File: config.mk
export PLATFORM = ihp-sg13g2
export DESIGN_NAME = dcache_access_nway
export DESIGN_NICKNAME = d
export VERILOG_FILES = /design/src/rtl/dcache_access_nway.sv
export SDC_FILE = /design/constraint.sdc
export NUM_CORES = 1
export LEC_CHECK = 0
export ABC_CLOCK_PERIOD_IN_PS = 2300
export BUFFER_PORTS_ARGS = -buffer_cell sg13g2_buf_4
export CORE_MARGIN = 20
export CORE_UTILIZATION = 34
export CTS_CLUSTER_SIZE = 7
export DETAILED_ROUTE_END_ITERATION = 16
export GPL_ROUTABILITY_DRIVEN = 0
export GPL_TIMING_DRIVEN = 0
export PLACE_DENSITY = 0.74
export SLEW_MARGIN = 20
export SYNTH_ARGS = -nofsm -noshare
export SYNTH_HDL_FRONTEND = slang
export SYNTH_SLANG_ARGS = --single-unit
File: constraint.sdc
create_clock -name CLK -period 2.3 [get_ports CLK]
set_input_delay 0.46 -clock CLK [delete_from_list [all_inputs] [get_ports CLK]]
set_output_delay 0.46 -clock CLK [all_outputs]
set_load 0.05 [all_outputs]
File: src/rtl/dcache_access_nway.sv
// dcache_access_nway
//   N-way set-associative data cache access logic. Compares the tags of the
//   indexed set against the processor (or snoop) address, reports hit/miss,
//   selects the replacement victim, keeps per-set replacement state and runs
//   a three-state snoop FSM that borrows the array read port for two cycles.
//
//   Optional feature macro: DCACHE_LRU_EN
//     defined   -> per-set true-LRU age counters
//     undefined -> per-set round-robin pointer advanced on fill_done only
//
//   Ports
//     CLK, RST               clock (rising edge), async active-high reset
//     dmemREN/dmemWEN        processor read / write request
//     dmemaddr               processor byte address {tag, idx, offset, 2'b00}
//     halt                   suppresses miss reporting
//     tag_rd/valid_rd/dirty_rd/data_rd
//                            contents of the indexed set, way0 in the LSBs
//     fill_done              controller installed a block into victimway
//     snoop/snoopaddr/ccinv  coherence snoop request, address, invalidate
//     idx_sel                1: arrays indexed by snoopaddr, 0: by dmemaddr
//     hit/miss/hitway        processor hit/miss, hit way (processor or snoop)
//     victimway              replacement way for the indexed set
//     WENcache/newValid/newDirty
//                            array write strobe and the bits written to hitway
//     data_out               read data of hitway at the word offset
//     cctrans/ccwrite        snoop response valid / snoop hit a dirty line
//
//   Handshake: requests are levels. A processor request completes in the cycle
//   hit is high; while the snoop FSM is busy, hit and miss stay low and the
//   processor must hold its request.
module dcache_access_nway #(
   parameter int WAYS  = 2,
   parameter int SETS  = 8,
   parameter int WORDS = 2
) (
   input  logic                                                  CLK,
   input  logic                                                  RST,
   input  logic                                                  dmemREN,
   input  logic                                                  dmemWEN,
   input  logic [31:0]                                           dmemaddr,
   input  logic                                                  halt,
   input  logic [WAYS*(30-$clog2(SETS)-$clog2(WORDS))-1:0]      tag_rd,
   input  logic [WAYS-1:0]                                       valid_rd,
   input  logic [WAYS-1:0]                                       dirty_rd,
   input  logic [WAYS*WORDS*32-1:0]                              data_rd,
   input  logic                                                  fill_done,
   input  logic                                                  snoop,
   input  logic [31:0]                                           snoopaddr,
   input  logic                                                  ccinv,
   output logic                                                  idx_sel,
   output logic                                                  hit,
   output logic                                                  miss,
   output logic [$clog2(WAYS)-1:0]                               hitway,
   output logic [$clog2(WAYS)-1:0]                               victimway,
   output logic                                                  WENcache,
   output logic                                                  newValid,
   output logic                                                  newDirty,
   output logic [31:0]                                           data_out,
   output logic                                                  cctrans,
   output logic                                                  ccwrite
);

   localparam int IDXW = $clog2(SETS);
   localparam int OFFW = $clog2(WORDS);
   localparam int TAGW = 30 - IDXW - OFFW;
   localparam int WAYW = $clog2(WAYS);

   typedef enum logic [1:0] {S_IDLE, S_LOOKUP, S_RESP} state_t;

   state_t          state, state_next;
   logic            shit, sdirty;
   logic [WAYW-1:0] sway;

   // Address fields
   logic [TAGW-1:0] d_tag, s_tag, cmp_tag;
   logic [IDXW-1:0] d_idx, s_idx, cur_idx;
   logic [OFFW-1:0] d_off;
   logic            unused_bits;

   assign d_tag   = dmemaddr[31 -: TAGW];
   assign s_tag   = snoopaddr[31 -: TAGW];
   assign d_idx   = dmemaddr[2+OFFW +: IDXW];
   assign s_idx   = snoopaddr[2+OFFW +: IDXW];
   assign d_off   = dmemaddr[2 +: OFFW];
   assign unused_bits = ^{dmemaddr[1:0], snoopaddr[OFFW+1:0]};

   // Any non-idle state owns the array read port.
   assign idx_sel = (state != S_IDLE);
   assign cmp_tag = idx_sel ? s_tag : d_tag;
   assign cur_idx = idx_sel ? s_idx : d_idx;

   // Tag compare; descending scan so the lowest matching way wins.
   logic            any_hit;
   logic [WAYW-1:0] hit_idx;

   always_comb begin
      any_hit = 1'b0;
      hit_idx = '0;
      for (int w = WAYS-1; w >= 0; w--) begin
         if (valid_rd[w] && (tag_rd[w*TAGW +: TAGW] == cmp_tag)) begin
            any_hit = 1'b1;
            hit_idx = WAYW'(w);
         end
      end
   end

   logic req, proc_hit;
   assign req      = dmemREN | dmemWEN;
   assign proc_hit = (state == S_IDLE) && req && any_hit;

   // Replacement state
   logic [WAYW-1:0] repl_choice;

`ifdef DCACHE_LRU_EN
   // age 0 = most recently used, age WAYS-1 = least recently used.
   logic [WAYW-1:0] age [SETS][WAYS];
   logic            touch_en;
   logic [WAYW-1:0] touch_way;

   assign touch_en  = proc_hit | fill_done;
   assign touch_way = proc_hit ? hit_idx : victimway;

   always_ff @(posedge CLK or posedge RST) begin
      if (RST) begin
         for (int s = 0; s < SETS; s++)
            for (int w = 0; w < WAYS; w++)
               age[s][w] <= WAYW'(w);
      end else if (touch_en) begin
         for (int w = 0; w < WAYS; w++) begin
            if (WAYW'(w) == touch_way)
               age[d_idx][w] <= '0;
            else if (age[d_idx][w] < age[d_idx][touch_way])
               age[d_idx][w] <= age[d_idx][w] + WAYW'(1);
         end
      end
   end

   always_comb begin
      repl_choice = '0;
      for (int w = 0; w < WAYS; w++)
         if (age[cur_idx][w] == WAYW'(WAYS-1))
            repl_choice = WAYW'(w);
   end
`else
   // Pointer wraps naturally because WAYS is a power of two.
   logic [WAYW-1:0] rr_ptr [SETS];

   always_ff @(posedge CLK or posedge RST) begin
      if (RST) begin
         for (int s = 0; s < SETS; s++)
            rr_ptr[s] <= '0;
      end else if (fill_done) begin
         rr_ptr[d_idx] <= rr_ptr[d_idx] + WAYW'(1);
      end
   end

   assign repl_choice = rr_ptr[cur_idx];
`endif

   // Victim: first invalid way, otherwise the replacement choice.
   always_comb begin
      victimway = repl_choice;
      for (int w = WAYS-1; w >= 0; w--)
         if (!valid_rd[w])
            victimway = WAYW'(w);
   end

   // Snoop FSM: state register
   always_ff @(posedge CLK or posedge RST) begin
      if (RST) state <= S_IDLE;
      else     state <= state_next;
   end

   // Snoop FSM: next state. RESP always returns to IDLE so a held snoop
   // leaves the processor one IDLE cycle between snoops.
   always_comb begin
      state_next = state;
      case (state)
         S_IDLE:   if (snoop) state_next = S_LOOKUP;
         S_LOOKUP: state_next = S_RESP;
         S_RESP:   state_next = S_IDLE;
         default:  state_next = S_IDLE;
      endcase
   end

   // Snoop lookup result captured at the end of LOOKUP.
   always_ff @(posedge CLK or posedge RST) begin
      if (RST) begin
         shit   <= 1'b0;
         sway   <= '0;
         sdirty <= 1'b0;
      end else if (state == S_LOOKUP) begin
         shit   <= any_hit;
         sway   <= hit_idx;
         sdirty <= dirty_rd[hit_idx];
      end
   end

   // Snoop FSM: outputs
   always_comb begin
      hit      = 1'b0;
      miss     = 1'b0;
      hitway   = '0;
      WENcache = 1'b0;
      newValid = 1'b0;
      newDirty = 1'b0;
      data_out = '0;
      cctrans  = 1'b0;
      ccwrite  = 1'b0;
      case (state)
         S_IDLE: begin
            hit  = proc_hit;
            miss = req && !any_hit && !halt;
            if (proc_hit) begin
               hitway   = hit_idx;
               data_out = data_rd[(int'(hit_idx)*WORDS + int'(d_off))*32 +: 32];
               if (dmemWEN) begin
                  WENcache = 1'b1;
                  newValid = 1'b1;
                  newDirty = 1'b1;
               end
            end
         end
         S_RESP: begin
            cctrans  = 1'b1;
            ccwrite  = shit & sdirty;
            hitway   = sway;
            WENcache = ccinv & shit;
         end
         default: ;
      endcase
   end

endmodule

==> metrics list <==
* Internal power summed over all cells: 1.02 mW
- The synthesized netlist contains 35 unique library cells.
* Outcome: finished with violations
- In the post-route analysis, the smallest setup slack over all paths is -0.460 ns.
- Cell area after placement: 10800 µm²
* Vias per std cell: 6.11
* Net load switching power: 0.427 mW
- Sw Share: 29.4%
- CTS Hold Buffers Added: 0
- After legalization and detailed placement, the total HPWL measured 24.6 mm.
- Counting the fill cells in the layout gives 854.
- STA classifies the critical path startpoint as a flip-flop.
* Power density over the cells: 117 nW/µm²
* Setup slack of the most critical reg-to-reg path: 0.38 ns
* Chip width: 176 µm
* Number of max-fanout violations in the final report: 0
- Cells after Synth: 478
- For this run, the number of Yosys warnings is 1.
* Initial cell density of the core: 35.2%
- Clock power frac: 6.8%
* Routing layer with the top usage in global route: Metal2
- LEAKAGE: 496 nW
- The longest clock path from root to sink contains 2 buffers.
- The worst register-to-register path has a depth of 17.
- OpenSTA, run right after detailed placement, puts the worst setup slack at -0.914 ns.
- Setup repair after global routing missed its margin: yes
- Full die area: 31100 µm²
- The checks that failed: setup timing.
* Metal3 Usage GRT: 16.9%
- For the pin with the worst max-slew slack, the measured transition is 0.319 ns.
* Post-route clock period utilization: 120%
- The synthesized netlist occupies a cell area of 6320 µm².
- Net count of the finished layout: 1096
- Max FO, Critical Path: 8
- Terminus of the critical flop-to-flop path: sway$_DFFE_PP0P_
* Required time at the endpoint of the critical path: 1.84 ns
* CTS H-Tree Depth: 1
- Setup violations remaining at the end of the flow were counted as 38.
- Hold Fails Final Rpt: 0
- Global routing used 0.395% of the available Metal4 tracks.
- Clock-pin slew reported for the worst setup and hold paths after clock tree synthesis: 0.05 ns
* Setup crit end kind: output port
- For this run, design rule violations remaining after detail routing come to 0.
* Number of stages on the worst hold path: 2
* Clock buffers created by TritonCTS: 3
* HP Start: sway$_DFFE_PP0P_
- CTS Root Cell: buf_4
- For this run, global-route usage on Metal2 was measured as 31.5%.
- The initialized floorplan defines 35 standard-cell rows.
* Via Count: 5128
- Summed over all layers, the routed wires come to 28.8 mm.
- The most numerous cell type found on the critical path is buf_16.
* TritonRoute pass-1 iters: 5
- Top library cells by usage in the layout, fill and taps aside: buf_4, mux2_1, buf_8
- Critical path cell sequence: nor2_2 > inv_4 > buf_8 > buf_16 > buf_16 > buf_16 > mux2_1 > xor2_1 > nor4_2 > and2_1 > nand4_1 > buf_2 > a21o_1 > buf_8 > buf_16 > buf_16 > nor3_2 > buf_8
- For hold timing, the worst endpoint is sway$_DFFE_PP0P_.
* Die Height: 176 µm
- Setup TNS: -15.13 ns
- For this run, the share of the core covered by cells in the final layout is 69.1%.
* Worst path slowest cell: dfrbpq_2
* Worst hold path type: reg2reg
- Peak per-stage delay on the critical path: 0.19 ns
- # Max-Cap Violations: 0
- Global routing consumed, over all layers together, 11.8% of the routing resources.
- For this run, the register share of the synthesized area comes to 10.1%.
- The detail route stage leaves a number of antenna-violating nets equal to 0.
- The worst-case IR drop observed on VDD is 2.69 mV.
* Clock tree sinks: 13
* Largest net degree at the start of global routing: 9
* Clock Skews: 0.00119 ns
- Boundary Pins: 298
- Top FF cell, synth: dfrbpq_1
- The design draws 1.45 mW.
- After detailed routing, the average wire length per cell comes to 34.4 µm.
* Crit path DAT: 2.30 ns
- Of the total power, registers draw 31.1%.
* Syn nets: 734
- Area growth from synthesis to layout: 96.2%
- Static timing analysis puts the maximum clock frequency at 362 MHz.
* I/O Buffers: 289
- Core Footprint: 18000 µm²
- The worst register-to-register path begins at state[0]$_DFFE_PP0P_.
- Summed over all layers, the global routing overflow is 0.
- Taps Inserted: 0
- Minimum period implied by the final worst setup slack: 2.76 ns
* Comb pwr share: 62.1%
* Vias in the first global route: 5130
- Fraction of final layout cells with drive strength greater than 1: 49.1%
* First-pass GRT wire length: 40.6 mm
* Commonest non-fill, non-tap cell in the layout: buf_4
- For the worst-skew pair, the clock arrives at the later sink with an insertion delay of 0.17 ns.
- Worst rel slew slack: 87.3%
- Register bit count reported by yosys: 13
* Antenna violations before repair: 0
- Final Max Tran Viols: 0
* TritonCTS clock tree: built
- Startpoint-to-endpoint class of the critical path: reg2out
- Mean instance size in the synthesized netlist: 13.2 µm²
- Final Instance Area: 12400 µm²
- After the first detailed-routing iteration, the DRC count stood at 298.
- Number of antenna repair diodes: 0
==> stage by stage <==
stage	hold WS (ns)	instances
floorplan	0.262	478
global placement	0.273	767
detailed placement	0.291	800
CTS	0.301	833
global route	0.318	839
finish	0.304	839
==> per-layer routing <==
| metal | wire (µm) | share of wire [%] | up-vias |
|---|---|---|---|
| Metal2 | 15900 | 55 | 2401 |
| Metal4 | 1390 | 4.8 | 0 |
| Metal3 | 11500 | 40 | 225 |
| Metal1 | - | - | 2502 |
| Metal5 | 0 | 0 | - |
==> layout make-up <==
cell class | instances | area, µm² | share of cell area [%]
repair buffers | 357 | 5680 | 45.7
multi-input cells | 396 | 5230 | 42.1
flip-flops and latches | 13 | 640 | 5.16
plain buffers | 39 | 640 | 5.16
inverters | 30 | 181 | 1.46
clock buffers | 3 | 43.5 | 0.351
clock inverters | 1 | 5.44 | 0.0439
==> cells in the mapped netlist, types with 13 or more instances <==
| master | instances | share of area [%] |
|---|---|---|
| nand2_1 | 16 | 1.8 |
| buf_1 | 19 | 2.2 |
| xnor2_1 | 13 | 3.0 |
| o21ai_1 | 13 | 1.9 |
| nor3_2 | 30 | 7.7 |
| dfrbpq_1 | 13 | 10 |
| xor2_1 | 26 | 6.0 |
| nor3_1 | 47 | 6.7 |
| nor2b_1 | 47 | 6.7 |
| mux2_1 | 63 | 18 |
| nand2b_1 | 21 | 3.0 |
| inv_1 | 29 | 2.5 |
| a221oi_1 | 42 | 9.6 |
==> registers in the layout, indices dropped and copies added, names as in the netlist <==
name	cells
state	2
rr_ptr	8
shit	1
sdirty	1
sway	1
==> power groups by stage <==
| stage | Combinational [mW] | Sequential [mW] | Clock (mW) |
|---|---|---|---|
| 2_1_floorplan | 0.468 | 0.438 | 0 |
| 3_3_place_gp | 0.797 | 0.452 | 0 |
| 3_5_place_dp | 0.828 | 0.456 | 0 |
| 4_1_cts | 0.892 | 0.452 | 0.0993 |
| 5_1_grt | 0.959 | 0.459 | 0.107 |
| 6_report | 0.903 | 0.452 | 0.0982 |
==> cell families after synthesis <==
| group | synth area share, % |
|---|---|
| compound gates | 15.5 |
| xor+xnor | 8.95 |
| buf+inv | 10.1 |
| flops | 10.1 |
| mux | 20.5 |
| simple gates | 34.8 |
==> worst max-delay path: cells and delay by family (launching register included) <==
| family | cells | cell delay, ns |
|---|---|---|
| AOI/OAI and AO/OA | 1 | 0.13 |
| buffers and inverters | 10 | 0.87 |
| and+or+nand+nor | 5 | 0.67 |
| xor gates and xnor gates | 1 | 0.12 |
| DFF | 1 | 0.19 |
| muxes | 1 | 0.13 |
==> worst max path at each step <==
stage / from / to / slack, ns / depth (start not counted)
final: state[0]$_DFFE_PP0P_ / data_out[15] / -0.46 / 18
after global placement: dmemaddr[10] / data_out[12] / -0.41 / 12
after detailed placement: state[0]$_DFFE_PP0P_ / data_out[15] / -0.91 / 18
after global routing: state[0]$_DFFE_PP0P_ / data_out[15] / -0.58 / 17
after CTS: state[1]$_DFFE_PP0P_ / data_out[15] / -0.45 / 16
after floorplan: dmemaddr[17] / WENcache / -0.20 / 11
==> timing repair <==
item,in CTS,in global routing
endpoints found under the setup margin,41,38
hold endpoints to repair,0,0
pin swaps,56,19
resized for setup,129,19
setup buffers,29,6
(Power assumes the default switching activity.)
